===== src/rtl/fpu_addsub_ctrl.sv =====
// Single-request sequencer for the FP32 add/sub path: exception check first, then special result or datapath launch.
// Optional datapath watchdog is compiled in with the macro FPU_TIMEOUT_EN.
module fpu_addsub_ctrl #(
   parameter int WIDTH          = 32,
   parameter int TIMEOUT_CYCLES = 64
) (
   input  logic             clk,
   input  logic             arst,
   input  logic             req_valid,
   output logic             req_ready,
   input  logic [WIDTH-1:0] req_a,
   input  logic [WIDTH-1:0] req_b,
   input  logic             req_op,
   output logic [WIDTH-1:0] exc_a,
   output logic [WIDTH-1:0] exc_b,
   output logic             exc_op,
   input  logic [2:0]       exc_flag,
   input  logic [WIDTH-2:0] exc_operand,
   output logic             dp_start,
   input  logic             dp_done,
   input  logic [WIDTH-1:0] dp_result,
   output logic             rsp_valid,
   input  logic             rsp_ready,
   output logic [WIDTH-1:0] rsp_result,
   output logic             rsp_exc,
   output logic             rsp_err
);
   localparam logic [WIDTH-1:0] QNAN     = 32'h7FC0_0000;
   localparam logic [WIDTH-2:0] INF_MAG  = 31'h7F80_0000;
   localparam logic [WIDTH-2:0] ZERO_MAG = {(WIDTH-1){1'b0}};

   typedef enum logic [2:0] {
      IDLE  = 3'd0,
      ISSUE = 3'd1,
      CHECK = 3'd2,
      EXEC  = 3'd3,
      RESP  = 3'd4
   } state_t;

   // Special-case result for a non-zero exception flag; sb is the effective sign of b.
   function automatic logic [WIDTH-1:0] exc_result(
      input logic [2:0]       flag,
      input logic [WIDTH-1:0] a,
      input logic [WIDTH-1:0] b,
      input logic             op,
      input logic [WIDTH-2:0] mag
   );
      logic             sb;
      logic [WIDTH-1:0] res;
      sb  = b[WIDTH-1] ^ op;
      res = QNAN;
      case (flag)
         3'b001: res = QNAN;
         3'b010: res = {a[WIDTH-1], mag};
         3'b011: res = {sb, mag};
         3'b100: begin
            if ((mag == INF_MAG) && (a[WIDTH-2:0] == INF_MAG) && (a[WIDTH-1] != sb)) begin
               res = QNAN;
            end else begin
               res = {sb, mag};
            end
         end
         3'b101: res = {a[WIDTH-1] & sb, ZERO_MAG};
         3'b110: begin
            if (a[WIDTH-2:0] != ZERO_MAG) begin
               res = {a[WIDTH-1], mag};
            end else begin
               res = {sb, mag};
            end
         end
         3'b111: res = {1'b0, ZERO_MAG};
         default: res = QNAN;
      endcase
      return res;
   endfunction

   state_t           state_r, state_next_s;
   logic [WIDTH-1:0] exc_a_r, exc_a_next_s;
   logic [WIDTH-1:0] exc_b_r, exc_b_next_s;
   logic             exc_op_r, exc_op_next_s;
   logic             dp_start_r, dp_start_next_s;
   logic             req_ready_r, req_ready_next_s;
   logic             rsp_valid_r, rsp_valid_next_s;
   logic [WIDTH-1:0] rsp_result_r, rsp_result_next_s;
   logic             rsp_exc_r, rsp_exc_next_s;
   logic             rsp_err_r, rsp_err_next_s;

`ifdef FPU_TIMEOUT_EN
   localparam int TMO_W = $clog2(TIMEOUT_CYCLES + 1);
   localparam logic [TMO_W-1:0] TMO_LAST = TMO_W'(TIMEOUT_CYCLES - 1);
   logic [TMO_W-1:0] tmo_cnt_r, tmo_cnt_next_s;
`endif

   // Next-state and next-output logic for the sequencer.
   always_comb begin
      state_next_s      = state_r;
      exc_a_next_s      = exc_a_r;
      exc_b_next_s      = exc_b_r;
      exc_op_next_s     = exc_op_r;
      dp_start_next_s   = 1'b0;
      rsp_valid_next_s  = rsp_valid_r;
      rsp_result_next_s = rsp_result_r;
      rsp_exc_next_s    = rsp_exc_r;
      rsp_err_next_s    = rsp_err_r;
`ifdef FPU_TIMEOUT_EN
      tmo_cnt_next_s    = tmo_cnt_r;
`endif
      case (state_r)
         IDLE: begin
            if (req_valid) begin
               exc_a_next_s   = req_a;
               exc_b_next_s   = req_b;
               exc_op_next_s  = req_op;
               rsp_err_next_s = 1'b0;
               state_next_s   = ISSUE;
            end else begin
               state_next_s   = IDLE;
            end
         end
         ISSUE: state_next_s = CHECK;
         CHECK: begin
            if (exc_flag == 3'b000) begin
               dp_start_next_s = 1'b1;
               state_next_s    = EXEC;
`ifdef FPU_TIMEOUT_EN
               tmo_cnt_next_s  = {TMO_W{1'b0}};
`endif
            end else begin
               rsp_result_next_s = exc_result(exc_flag, exc_a_r, exc_b_r, exc_op_r, exc_operand);
               rsp_exc_next_s    = 1'b1;
               rsp_valid_next_s  = 1'b1;
               state_next_s      = RESP;
            end
         end
         EXEC: begin
            // A dp_done coinciding with the last watchdog cycle still delivers the real result.
            if (dp_done) begin
               rsp_result_next_s = dp_result;
               rsp_exc_next_s    = 1'b0;
               rsp_err_next_s    = 1'b0;
               rsp_valid_next_s  = 1'b1;
               state_next_s      = RESP;
            end
`ifdef FPU_TIMEOUT_EN
            else if (tmo_cnt_r == TMO_LAST) begin
               rsp_result_next_s = QNAN;
               rsp_exc_next_s    = 1'b0;
               rsp_err_next_s    = 1'b1;
               rsp_valid_next_s  = 1'b1;
               state_next_s      = RESP;
            end else begin
               tmo_cnt_next_s    = tmo_cnt_r + TMO_W'(1);
            end
`else
            else begin
               state_next_s = EXEC;
            end
`endif
         end
         RESP: begin
            if (rsp_ready) begin
               rsp_valid_next_s = 1'b0;
               state_next_s     = IDLE;
            end else begin
               state_next_s     = RESP;
            end
         end
         default: begin
            rsp_valid_next_s = 1'b0;
            state_next_s     = IDLE;
         end
      endcase
      req_ready_next_s = (state_next_s == IDLE);
   end

   // State and registered outputs; reset drops any in-flight operation.
   always_ff @(posedge clk or posedge arst) begin
      if (arst) begin
         state_r      <= IDLE;
         exc_a_r      <= {WIDTH{1'b0}};
         exc_b_r      <= {WIDTH{1'b0}};
         exc_op_r     <= 1'b0;
         dp_start_r   <= 1'b0;
         req_ready_r  <= 1'b1;
         rsp_valid_r  <= 1'b0;
         rsp_result_r <= {WIDTH{1'b0}};
         rsp_exc_r    <= 1'b0;
         rsp_err_r    <= 1'b0;
`ifdef FPU_TIMEOUT_EN
         tmo_cnt_r    <= {TMO_W{1'b0}};
`endif
      end else begin
         state_r      <= state_next_s;
         exc_a_r      <= exc_a_next_s;
         exc_b_r      <= exc_b_next_s;
         exc_op_r     <= exc_op_next_s;
         dp_start_r   <= dp_start_next_s;
         req_ready_r  <= req_ready_next_s;
         rsp_valid_r  <= rsp_valid_next_s;
         rsp_result_r <= rsp_result_next_s;
         rsp_exc_r    <= rsp_exc_next_s;
         rsp_err_r    <= rsp_err_next_s;
`ifdef FPU_TIMEOUT_EN
         tmo_cnt_r    <= tmo_cnt_next_s;
`endif
      end
   end

   assign req_ready  = req_ready_r;
   assign exc_a      = exc_a_r;
   assign exc_b      = exc_b_r;
   assign exc_op     = exc_op_r;
   assign dp_start   = dp_start_r;
   assign rsp_valid  = rsp_valid_r;
   assign rsp_result = rsp_result_r;
   assign rsp_exc    = rsp_exc_r;
   assign rsp_err    = rsp_err_r;

endmodule

===== config.mk =====
export PLATFORM = ihp-sg13g2
export DESIGN_NAME = fpu_addsub_ctrl
export DESIGN_NICKNAME = d
export VERILOG_FILES = /design/src/rtl/fpu_addsub_ctrl.sv
export SDC_FILE = /design/constraint.sdc
export NUM_CORES = 1
export LEC_CHECK = 0
export CAP_MARGIN = 15
export CORE_MARGIN = 17
export CORE_UTILIZATION = 41
export DETAILED_ROUTE_END_ITERATION = 10
export DONT_BUFFER_PORTS = 1
export PLACE_DENSITY = 0.69
export SKIP_LAST_GASP = 1
export SYNTH_ARGS = -nofsm -noshare
export SYNTH_HDL_FRONTEND = slang
export SYNTH_SLANG_ARGS = --single-unit

===== constraint.sdc =====
create_clock -name clk -period 3 [get_ports clk]
set_clock_uncertainty 0.1 [all_clocks]
set_input_delay 0.15 -clock clk [delete_from_list [all_inputs] [get_ports clk]]
set_output_delay 0.15 -clock clk [all_outputs]
set_load 0.02 [all_outputs]

# Word level (Yosys, flattened, before mapping)
# Cells that the tools add are included.
# totals
regBits,105
in_bits,136
wordCells,64
output_inout_bits,102
# op_classes
mux,21
reduce_logical,13
n_eq_ne,17
bitwise_logic,3
# op_table
operator,n
case mux 32 bit (6 select lines),1
2-to-1 mux 32 bit,4
case mux 32 bit (2 select lines),1
"== test 31 bit, second input constant",2
nonzero test 31 bit,1
"== test 3 bit, second input constant",5
case mux 3 bit (5 select lines),1
"== test 3 x 2 -> 1 bit, second input constant",4
logical NOT 3 bit,3
2-to-1 mux 3 bit,3
2-to-1 mux 1 bit,8
"inequality test 2 bit, second input constant",4
AND reduction 3 bit,2
case mux 1 bit (2 select lines),2
case mux 1 bit (4 select lines),1
AND reduction 4 bit,1
nonzero test 2 bit,2
"== test 3 x 1 -> 1 bit, second input constant",1
logical AND 1 bit,2
AND reduction 2 bit,1
OR reduction 2 bit,1
bitwise AND 1 bit,1
inequality test 1 bit,1
NOT 1 bit,1
bitwise XOR 1 bit,1

# Longest topological paths before layout
# Gate-level depths: netlist of run 1.
# depth
word_depth,7
ltp_mapped,8
depth_no_buf,6

# Least setup slack after synthesis of run 1
# OpenSTA, ideal clock, no wires.
# synth_timing
path_kind,register to register
startpoint,register exc_b_r[31] (netlist: exc_b[31])
endpoint,register rsp_result_r[31] (netlist: rsp_result[31])
required_ps,2768
stages_incl_launch_ff,7
setup_time_ps,132
t_arrival_ps,977
path_slack_ps,1791
path_buffers,0
synth_period_minus_slack_ps,1209
path_cell_list,dfrbpq_1 > xnor2_1 > xnor2_1 > nand4_1 > nor4_2 > or4_1 > a221oi_1
# synth_between
elab_chain_cells,7
word_cells_on_any_way,9
cone_classes,eq/ne (1); mux (5); bitwise (2); reduce/logical (1)
# synth_rtl
item,line,text
from (decl),79,"logic [WIDTH-1:0] exc_b_r, exc_b_next_s;"
from (signal assigned),181,exc_b_r <= {WIDTH{1'b0}};
from (signal assigned),195,exc_b_r <= exc_b_next_s;
bitwise XOR 1 bit (*),50,sb = b[WIDTH-1] ^ op;
inequality test 1 bit,57,if ((mag == INF_MAG) && (a[WIDTH-2:0] == INF_MAG) && (a[WIDTH-1] != sb)) begin
logical AND 1 bit,57,
2-to-1 mux 32 bit,57,
case mux 32 bit (6 select lines) (*),52,case (flag)
2-to-1 mux 32 bit (*),122,if (exc_flag == 3'b000) begin
case mux 32 bit (2 select lines) (*),108,case (state_r)
to (signal assigned),186,rsp_result_r <= {WIDTH{1'b0}};
to (signal assigned),200,rsp_result_r <= rsp_result_next_s;
to (decl),84,"logic [WIDTH-1:0] rsp_result_r, rsp_result_next_s;"
# Every way passes the cells marked *; elsewhere a longest branch is shown, timed or not. The select of a mux whose other input is x is not followed.
# A chain may end at the register's enable or synchronous reset.

# Worst setup path in the final report of run 1
# layout_timing
startpoint,register state_r[2]
endpoint,register rsp_result_r[6] (netlist: rsp_result[6])
# layout_between
elab_chain_cells,3
word_cells_on_any_way,7
cone_classes,eq/ne (4); mux (1); reduce/logical (2)
# layout_rtl
item,line,text
from (decl),77,"state_t state_r, state_next_s;"
from (signal assigned),193,state_r <= state_next_s;
== test 3 x 2 -> 1 bit,108,
inequality test 2 bit (no line) or nonzero test 2 bit (tied branches),--,
AND reduction 3 bit (no line),--,
# Several ways; a longest one is shown, not always the timed one.

==> qor.yml, run 1 <==
setup_path:
  ff2ff_path_depth: 7
  r2r_end: "rsp_result[6]"
  crit_type: "flop to flop"
  path_max_fanout: 8
  arrival_ns: 2.15
  end_kind: "flop"
  cp.required_ns: 3.06
  reg2reg_from: "state_r[2]"
  start_kind: "flop"
  r2r_slack_ns: 0.91
detailed_routing:
  dr.pass1.iters: 5
  drtAntennaViolNets: 0
  via_count: 4040
  wl_mm: 24.8
  first_iter_violations: 358
  vias_per_cell: 7.03
  routedWlPerCell_um: 43.1
  drc_errors: 0
cells_and_area:
  fillers: 925
  utilization_pct: 57.5
  syn2layout_area_growth_pct: 35.6
  final_layout_size_suffix_gt1_share_pct: 5.39
  final_nets: 705
  diodes: 0
clocking:
  numCtsBuffers: 17
  insertion_delay_ns: 0.29
  clockBufferDepth: 2
  cts_root_buf: "buf_8"
  h-tree-depth: 4
  cts.sinks: 104
  cts_tree: "built"
  cts.clk_slew.worst_paths_ns: 0.03
  cts_setup_buffers: 0
run_status:
  violations: "hold timing, fanout limit"
  status: "complete, but fails checks"
place:
  place_ws_ns: 1.30
  portBuffers: 0
  place.gp.congestion: 0.622
  dp_hpwl_mm: 16.4
timing:
  holdWs_ns: -0.00274
  period_needed_ns: 2.09
  drv_slew: 0
  fin_tns_setup_ns: 0
  hold_violations: 1
  relSlewSlack_pct: 77.5
  tightestPinTransition_ns: 0.565
  setup_slack_ns: 0.912
  timing.fmax_mhz: 479
  drv_fanout: 1
  rsz0062_at_grt: "no"
  setup_viol: 0
  period_share_pct: 69.6
power:
  cellPowerDensity_nw_per_um2: 524
  ir_drop_mv: 5.56
  leakage_nw: 657
synthesis:
  ys_ff_latch: 104
  synth_cell_types: 30
  syn_inst: 402
  avgSynthCellArea_um2: 21.2
  ys_seq_area_share_pct: 59.8
  syn-num-nets: 538
  synthFlopType: "dfrbpq_1"
  synth.cell_area_um2: 8510
  ys_warn_count: 1
grt:
  globalRouteTotalUtil_pct: 9.91
  grt.overflow.total: 0
  grt_pass1_wl_mm: 33.8
  antenna_found_initial: 0
  grt_max_degree: 17
  grt_pass1_vias: 3887
die:
  dieArea_um2: 31700
  die_h_um: 178
  fp.dieW_um: 178
  tap_cells: 0
  core_area_um2: 20100
  rows: 37
  start_util_pct: 42.4
  ios: 238
hold_path:
  whs_path_depth: 3
  hp-start: "exc_flag[2]"
  hold_class: "input pin to flop"
  holdPathEnd: "rsp_result[30]"
flow_run:
  max_cap_viol_count: 0
-- layout by cell type, fill, tap and decap left out, types with 4 or more instances in the layout --
| cell type | count |
|---|---|
| nor3_1 | 4 |
| nor4_1 | 10 |
| nand4_1 | 8 |
| dlygate4sd3_1 | 133 |
| inv_1 | 23 |
| buf_1 | 38 |
| nor4_2 | 6 |
| a21oi_1 | 13 |
| a22oi_1 | 24 |
| nand2b_1 | 13 |
| nor2_1 | 9 |
| a221oi_1 | 11 |
| mux2_1 | 65 |
| buf_2 | 5 |
| nand2_1 | 38 |
| buf_16 | 16 |
| o21ai_1 | 36 |
| dfrbpq_1 | 104 |
-- worst max-delay path: stages (launching register included) --
cell           delay [ns]
dfrbpq_1             0.25
nor2b_2              0.10
a221oi_1             0.46
buf_2                0.25
buf_1                0.18
a22oi_1              0.11
dlygate4sd3_1        0.40
o21ai_1              0.09
-- how the worst max path moves through the flow --
| stage | from | to | slack [ns] |
|---|---|---|---|
| after floorplan | arst | dp_start | 0.75 |
| after global placement | state_r[0] | exc_b[18] | 1.33 |
| after detailed placement | state_r[0] | exc_b[0] | 1.30 |
| after CTS | state_r[1] | rsp_result[14] | 1.00 |
| after global routing | state_r[2] | rsp_result[6] | 0.81 |
| final | state_r[2] | rsp_result[6] | 0.91 |
-- per-stage QoR --
stage | power [W] | hold WS [ns] | std cells | instance area [µm²]
final | 0.00605 | -0.00274 | 575 | 11500
after global routing | 0.00630 | -0.00256 | 575 | 11500
after CTS | 0.00594 | -0.101 | 543 | 11000
after detailed placement | 0.00460 | 0.182 | 417 | 8580
after global placement | 0.00456 | 0.182 | 417 | 8580
after floorplan | 0.00424 | 0.181 | 402 | 8510
-- per-layer routing --
layer   up-vias  wire [µm]  track usage [%]
Metal1     1880          -                -
Metal2     1944      12200             24.3
Metal3      210      11300             15.8
Metal4        6       1220            0.427
Metal5        -         28                0
-- area by class of cell --
| class | count | area, µm² | area share [%] |
|---|---|---|---|
| Clock buffer | 17 | 749 | 6.49 |
| Clock inverter | 8 | 43.5 | 0.377 |
| Inverter | 15 | 81.6 | 0.707 |
| Multi-Input combinational cell | 254 | 3080 | 26.6 |
| Sequential cell | 104 | 5090 | 44.1 |
| Tie cell | 1 | 7.26 | 0.0629 |
| Timing Repair Buffer | 176 | 2490 | 21.6 |
-- state kept, by name, indices dropped and copies added, names as in the netlist --
register and flops:
req_ready 1, rsp_result 32, dp_start 1, exc_a 32
exc_b 32, rsp_exc 1, state_r 3, exc_op 1
rsp_valid 1
-- repair_timing --
action,CTS,global route
endpoints found under the hold margin,104,21
hold buffers,101,32
resized for setup,0,0
-- power by group --
part / switching [W] / internal [W] / total [W]
clock: 0.000416 / 0.000806 / 0.00122
combinational: 0.000501 / 0.000677 / 0.00118
sequential: 0.000826 / 0.00283 / 0.00365
-- cell families (layout without fill, tap and decap cells) --
kind of cell / count (synthesis) / after routing / synth area share [%]
DFF: 104 / 104 / 59.8
and+or+nand+nor: 101 / 101 / 11.4
buffers and inverters: 43 / 216 / 3.96
AOI/OAI and AO/OA: 85 / 85 / 10.3
xor gates and xnor gates: 2 / 2 / 0.341
muxes: 66 / 66 / 14.1
other: 1 / 1 / 0.0852
-- synth_stat cells, drive strengths merged (9+ instances only) --
master	count	area share (%)
a21oi	13	1.4
a221oi	11	1.9
a22oi	24	3.1
buf	28	3.0
dfrbpq	104	60
inv	15	0.96
mux2	66	14
nand2	38	3.2
nand2b	13	1.4
nor2	9	0.77
nor4	16	2.8
o21ai	36	3.8
(Power assumes the default switching activity.)
==> run 2, diff against run 1 <==
--- a/config.mk
+++ b/config.mk
@@ -10,7 +10,7 @@
 export CORE_UTILIZATION = 41
 export DETAILED_ROUTE_END_ITERATION = 10
 export DONT_BUFFER_PORTS = 1
-export PLACE_DENSITY = 0.69
+export PLACE_DENSITY = 0.71
 export SKIP_LAST_GASP = 1
 export SYNTH_ARGS = -nofsm -noshare
 export SYNTH_HDL_FRONTEND = slang
==> constraint.sdc (replaced) <==
create_clock -name clk -period 1.8 [get_ports clk]
set_clock_uncertainty 0.1 [all_clocks]
set_input_delay 0.09 -clock clk [delete_from_list [all_inputs] [get_ports clk]]
set_output_delay 0.09 -clock clk [all_outputs]
set_load 0.02 [all_outputs]
==> qor.yml, run 2 (synthesized netlist as in run 1, its figures left out) <==
timing:
  timing.fmax_mhz: 556
  hold_violations: 1  # unchanged
  period_share_pct: 99.9
  rsz0062_at_grt: "yes"
  tightestPinTransition_ns: 0.325  # -0.240 ns
  drv_fanout: 1  # unchanged
  drv_slew: 0  # unchanged
  fin_tns_setup_ns: 0  # unchanged
  setup_slack_ns: 0.00242  # -0.909 ns
  period_needed_ns: 1.80
  relSlewSlack_pct: 87.0  # +9.6 points
  holdWs_ns: -0.00269  # +0.0000492 ns
  setup_viol: 0  # unchanged
die:
  rows: 37  # unchanged
  dieArea_um2: 31700  # unchanged
  fp.dieW_um: 178  # unchanged
  ios: 238  # unchanged
  core_area_um2: 20100  # unchanged
  tap_cells: 0  # unchanged
  start_util_pct: 42.4  # unchanged
  die_h_um: 178  # unchanged
run_status:
  status: "complete, but fails checks"
  violations: "hold timing, fanout limit"
power:
  cellPowerDensity_nw_per_um2: 861  # +64%
  cellInternalPower_w: 0.00727  # +69%
  power_w: 0.0102  # +68%
  p_sw_share_pct: 28.4  # -0.43 points
  ir_drop_mv: 9.86  # +77%
  pwr-share-comb_pct: 20.5  # +1.0 points
  p_sw_w: 0.00288  # +65%
  seqPwrFrac_pct: 59.6  # -0.7 points
  pwr-share-clk_pct: 20.0  # -0.2 points
  leakage_nw: 643  # -2.0%
cells_and_area:
  final_nets: 724  # +2.7%
  layout.cells.non_filler: 594  # +3.3%
  final_layout_size_suffix_gt1_share_pct: 6.57  # +1.2 points
  layout_commonest_cell: "dlygate4sd3_1"
  layout_common_cells: "140 x dlygate4sd3_1, 104 x dfrbpq_1, 65 x mux2_1, 45 x buf_1, 37 x nand2_1"
  diodes: 0  # unchanged
  fillers: 928  # +0.32%
  syn2layout_area_growth_pct: 38.5
grt:
  globalRouteTotalUtil_pct: 9.46  # -0.45 points
  antenna_found_initial: 0  # unchanged
  grt.overflow.total: 0  # unchanged
  grt_pass1_wl_mm: 32.7  # -3.2%
  grt_max_degree: 17  # unchanged
  grt_pass1_vias: 3906  # +0.49%
clocking:
  cts.sinks: 104  # unchanged
  cts_tree: "built"
  clockBufferDepth: 2  # unchanged
  cts_root_buf: "buf_8"
  cts.clk_slew.worst_paths_ns: 0.03  # about the same
  h-tree-depth: 4  # unchanged
  insertion_delay_ns: 0.30  # about the same
  numCtsBuffers: 17  # unchanged
detailed_routing:
  first_iter_violations: 261  # -27%
  via_count: 4067  # +0.67%
  vias_per_cell: 6.85  # -2.6%
  routedWlPerCell_um: 41.1  # -4.5%
  drtAntennaViolNets: 0  # unchanged
  dr.pass1.iters: 4  # -1
  drc_errors: 0  # unchanged
  wl_mm: 24.4  # -1.4%
place:
  place.gp.congestion: 0.600  # -3.4%
  dpl.cell_count: 425  # +1.9%
  portBuffers: 0  # unchanged
  dp_hpwl_mm: 16.6  # +0.78%
  place_ws_ns: 0.243  # -1.06 ns
setup_path:
  crit_type: "input pin to flop"
  max_stage_delay_ns: 0.41  # -0.05 ns
  r2r_slack_ns: 0.05  # -0.86 ns
  arrival_ns: 1.86  # -0.29 ns
  end_kind: "flop"
  cp.required_ns: 1.87  # -1.19 ns
  ff2ff_path_depth: 8  # +1
  r2r_end: "rsp_result[6]"
  reg2reg_from: "state_r[1]"
  slowest_stage: "dlygate4sd3_1"
  path_max_fanout: 8  # unchanged
  worstPathCellList: "dlygate4sd3_1, buf_1, nor2_1, a221oi_1, buf_2, buf_1, a22oi_1, dlygate4sd3_1, o21ai_1"
  start_kind: "input pin"
flow_run:
  max_cap_viol_count: 0  # unchanged
hold_path:
  hp-start: "exc_flag[2]"
  whs_path_depth: 5  # +2
  holdPathEnd: "rsp_result[22]"
  hold_class: "input pin to flop"
[run 2: worst max path at each step]
stage	startpoint	endpoint	slack (ns)
floorplan	arst	dp_start	0.49
global placement	exc_a[26]	rsp_result[31]	0.34
detailed placement	exc_a[26]	rsp_result[31]	0.24
CTS	state_r[1]	rsp_result[20]	0.03
global route	exc_flag[1]	rsp_result[19]	-0.04
finish	exc_flag[1]	rsp_result[6]	0.002
[run 2: power by group through the flow]
stage                     combinational, W  sequential [W]  clock [W]
after floorplan                    0.00132         0.00573          0
after global placement             0.00156         0.00606          0
after detailed placement           0.00162         0.00608          0
after CTS                          0.00187         0.00606    0.00207
after global routing               0.00225         0.00617    0.00215
final                              0.00208         0.00605    0.00203
[run 2: cell type report]
| cell class | instances | area [µm²] | share of cell area (%) |
|---|---|---|---|
| clock buffers | 17 | 749 | 6.35 |
| clock inverters | 8 | 43.5 | 0.369 |
| inverters | 15 | 83.5 | 0.708 |
| multi-input cells | 254 | 3080 | 26.1 |
| flip-flops and latches | 104 | 5090 | 43.2 |
| tie cells | 1 | 7.26 | 0.0615 |
| repair buffers | 195 | 2730 | 23.2 |
[run 2: worst max-delay path, delay by kind of cell]
kind	cells	cell delay, ns
AND/OR/NAND/NOR	1	0.12
AO/OA/AOI/OAI	3	0.32
buffers and inverters	5	1.32
[run 2: timing repair]
| item | in CTS | in global routing |
|---|---|---|
| setup buffers | 0 | 3 |
| resized for setup | 0 | 2 |
| setup endpoints to repair | 0 | 11 |
| hold endpoints to repair | 107 | 23 |
| hold buffers | 102 | 38 |
[run 2: routing by layer]
layer	track usage, %	share of wire, %	wire length [µm]	vias to the layer above
Metal1	-	-	-	1922
Metal2	22.4	50	12200	2007
Metal3	16.0	47	11400	130
Metal4	0.0712	2.9	712	8
Metal5	0	0.32	78	-
[run 2: per-stage QoR]
step / utilization [%] / instance area, µm²
after detailed placement: 43.2 / 8670
final: 58.7 / 11800
after floorplan: - / 8520
after CTS: 55.5 / 11100
after global routing: 58.7 / 11800
after global placement: 43.2 / 8670
==> run 3, diff against run 2 <==
--- a/config.mk
+++ b/config.mk
@@ -5,11 +5,13 @@
 export SDC_FILE = /design/constraint.sdc
 export NUM_CORES = 1
 export LEC_CHECK = 0
+export ABC_AREA = 1
 export CAP_MARGIN = 15
 export CORE_MARGIN = 17
 export CORE_UTILIZATION = 41
 export DETAILED_ROUTE_END_ITERATION = 10
 export DONT_BUFFER_PORTS = 1
+export HOLD_SLACK_MARGIN = 0.12
 export PLACE_DENSITY = 0.71
 export SKIP_LAST_GASP = 1
 export SYNTH_ARGS = -nofsm -noshare
==> qor.yml, run 3 <==
cells_and_area:
  fillers: 1018  # +9.7%
  final_nets: 755  # +4.3%
  final_layout_size_suffix_gt1_share_pct: 13.4  # +6.9 points
  layout_commonest_cell: "dlygate4sd3_1"
  utilization_pct: 56.8  # -1.9 points
  diodes: 0  # unchanged
  design_area_um2: 12000  # +2.0%
  layout_common_cells: "141 x dlygate4sd3_1, 104 x dfrbpq_1, 70 x mux2_1, 54 x nor2_1, 49 x nand2_1"
  syn2layout_area_growth_pct: 34.4
hold_path:
  whs_path_depth: 10  # +5
  holdPathEnd: "rsp_result[31]"
  hold_class: "input pin to flop"
  hp-start: "exc_operand[21]"
synthesis:
  synth.cell_area_um2: 8950  # +5.1%
  ys_ff_latch: 104  # unchanged
  synthFlopType: "dfrbpq_1"
  synth_comb_area_leader: "multiplexers"
  ys_warn_count: 1  # unchanged
  synth_area_leader_cell: "dfrbpq_1"
  synth_top_area_share_pct: 57.0  # -2.9 points
  syn-num-nets: 576  # +7.1%
  synthTopCellsByCount: "104 x dfrbpq_1, 70 x mux2_1, 54 x nor2_1, 49 x nand2_1, 24 x a22oi_1"
  syn_inst: 440  # +9.5%
  synth_xor_area_share_pct: 0.325  # -0.016 points
  ys_seq_area_share_pct: 57.0  # -2.9 points
  synth.area.mux_share_pct: 14.2  # +0.11 points
  synth_cell_types: 31  # +3.3%
  yosysMostFrequentCell: "dfrbpq_1"
  avgSynthCellArea_um2: 20.3  # -4.0%
  synth_area_leaders: "dfrbpq_1 57%, mux2_1 14%, nor2_1 4.4%"
  synth_compound_area_share_pct: 9.44  # -0.86 points
  synthSimpleGateAreaFrac_pct: 12.6  # +1.2 points
setup_path:
  r2r_slack_ns: 0.1  # +0.05 ns
  path_max_fanout: 8  # unchanged
  arrival_ns: 1.78  # -0.08 ns
  crit_buf_inv: 5  # unchanged
  end_kind: "flop"
  r2r_end: "rsp_result[28]"
  crit_type: "flop to flop"
  start_kind: "flop"
  reg2reg_from: "state_r[0]"
  max_stage_delay_ns: 0.40  # about the same
  ff2ff_path_depth: 9  # +1
  cp.required_ns: 1.88  # about the same
  path_delay_family: "buffers and inverters"
  worstPathCellList: "inv_4, nor2_2, inv_2, nor2_2, buf_2, buf_1, a21oi_1, dlygate4sd3_1, mux2_1"
  cp_common_cell: "nor2_2"
  slowest_stage: "dlygate4sd3_1"
detailed_routing:
  vias_per_cell: 6.41  # -6.4%
  via_count: 4005  # -1.5%
  wl_mm: 24.3  # -0.61%
  first_iter_violations: 236  # -9.6%
  drtAntennaViolNets: 0  # unchanged
  drc_errors: 0  # unchanged
  dr.pass1.iters: 4  # unchanged
  routedWlPerCell_um: 38.9  # -5.5%
clocking:
  cts_tree: "built"
  h-tree-depth: 4  # unchanged
  cts_root_buf: "buf_8"
  clockBufferDepth: 2  # unchanged
  insertion_delay_ns: 0.29  # about the same
  cts.sinks: 104  # unchanged
  cts_setup_buffers: 0  # unchanged
  cts.clk_slew.worst_paths_ns: 0.03  # about the same
  numCtsBuffers: 17  # unchanged
power:
  ir_drop_mv: 7.14  # -28%
  cellPowerDensity_nw_per_um2: 859  # -0.27%
  leakage_nw: 697  # +8.3%
timing:
  setup_viol: 0  # unchanged
  drv_fanout: 1  # unchanged
  hold_violations: 0  # -1
  tightestPinTransition_ns: 0.271  # -0.0537 ns
  setup_slack_ns: 0.0992  # +0.0968 ns
  drv_slew: 0  # unchanged
  period_share_pct: 94.5  # -5.4 points
  period_needed_ns: 1.70  # -0.0968 ns
  holdWs_ns: 0.159  # +0.162 ns
  relSlewSlack_pct: 89.2  # +2.1 points
  timing.fmax_mhz: 588  # +5.7%
grt:
  grt_max_degree: 17  # unchanged
  grt.overflow.total: 0  # unchanged
  antenna_found_initial: 0  # unchanged
  grt_pass1_wl_mm: 33.5  # +2.4%
  globalRouteTotalUtil_pct: 9.24  # -0.22 points
  grt_pass1_vias: 4010  # +2.7%
die:
  tap_cells: 0  # unchanged
  dieArea_um2: 33000  # +4.1%
  rows: 38  # +2.7%
  fp.dieW_um: 182  # +2.0%
  ios: 238  # unchanged
  start_util_pct: 42.3  # -0.15 points
  die_h_um: 182  # +2.0%
  core_area_um2: 21200  # +5.5%
place:
  portBuffers: 0  # unchanged
  place_ws_ns: 0.227  # -0.0157 ns
  dp_hpwl_mm: 16.2  # -2.4%
  dpl_cell_area_um2: 8930  # +2.9%
  place.gp.congestion: 0.619  # +3.1%
flow_run:
  max_cap_viol_count: 0  # unchanged
run_status:
  violations: "fanout limit"
  status: "complete, but fails checks"
-- run 3: cell types whose count changed after synthesis, moves of 8 or more --
| cell | delta |
|---|---|
| buf_1 | -15 |
| o21ai_1 | -32 |
| nand2_1 | +11 |
| a21oi_2 | +23 |
| a221oi_1 | -10 |
| nand2b_1 | -12 |
| inv_1 | +8 |
| a21oi_1 | +9 |
| nor2_1 | +45 |
| nor2_2 | +22 |
| nor4_1 | -10 |
-- run 3: what timing repair did --
action                     CTS  global route
setup endpoints to repair    0             8
hold endpoints to repair   117            30
resized for setup            0             2
hold buffers               102            39
-- run 3: through the flow --
| step | total power (W) | std cells | setup TNS (ns) |
|---|---|---|---|
| finish | 0.0103 | 625 | 0 |
| global route | 0.0108 | 625 | -0.0232 |
| floorplan | 0.00740 | 440 | 0 |
| CTS | 0.0102 | 586 | 0 |
| detailed placement | 0.00791 | 459 | 0 |
| global placement | 0.00784 | 459 | 0 |
-- run 3: worst reg2reg max path: cells and delay by family (launching register included) --
family,cells,stage delay (ns)
multiplexers,1,0.11
flip-flops,1,0.23
buffers and inverters,5,0.85
AO/OA/AOI/OAI,1,0.10
AND/OR/NAND/NOR,2,0.18
-- run 3: layout make-up --
cell class | instances | area, µm² | share of cell area [%]
Multi-Input combinational cell | 284 | 3270 | 27.2
Inverter | 29 | 205 | 1.70
Clock buffer | 17 | 749 | 6.23
Timing Repair Buffer | 182 | 2660 | 22.1
Sequential cell | 104 | 5090 | 42.4
Tie cell | 1 | 7.26 | 0.0603
Clock inverter | 8 | 43.5 | 0.362
-- run 3: how the worst max path moves through the flow --
stage          startpoint              to  slack (ns)  cells after the start
2_1_floorplan        arst        dp_start        0.49                      1
3_3_place_gp   state_r[0]  rsp_result[30]        0.30                      9
3_5_place_dp   state_r[0]  rsp_result[29]        0.23                      9
4_1_cts        state_r[0]  rsp_result[21]        0.10                      9
5_1_grt        state_r[2]  rsp_result[28]       -0.02                      8
6_report       state_r[0]  rsp_result[28]         0.1                      9
-- run 3: cells by family after synthesis --
group / count (synthesis)
compound gates: 74
xor+xnor: 2
buf+inv: 51
flops: 104
mux: 70
other cells: 1
simple gates: 138
-- run 3: power breakdown --
part	switching, W	internal, W	total [W]
logic	0.000904	0.00128	0.00219
clock network	0.000702	0.00134	0.00205
registers	0.00137	0.00473	0.00610
total	0.00297	0.00736	0.0103
-- run 3: metal layers --
layer	vias up	wire length, µm	track usage, %	part of all wire, %
Metal5	-	0	0	0
Metal4	0	893	0.285	3.7
Metal3	143	11000	15.1	45
Metal2	1931	12400	22.4	51
Metal1	1931	-	-	-
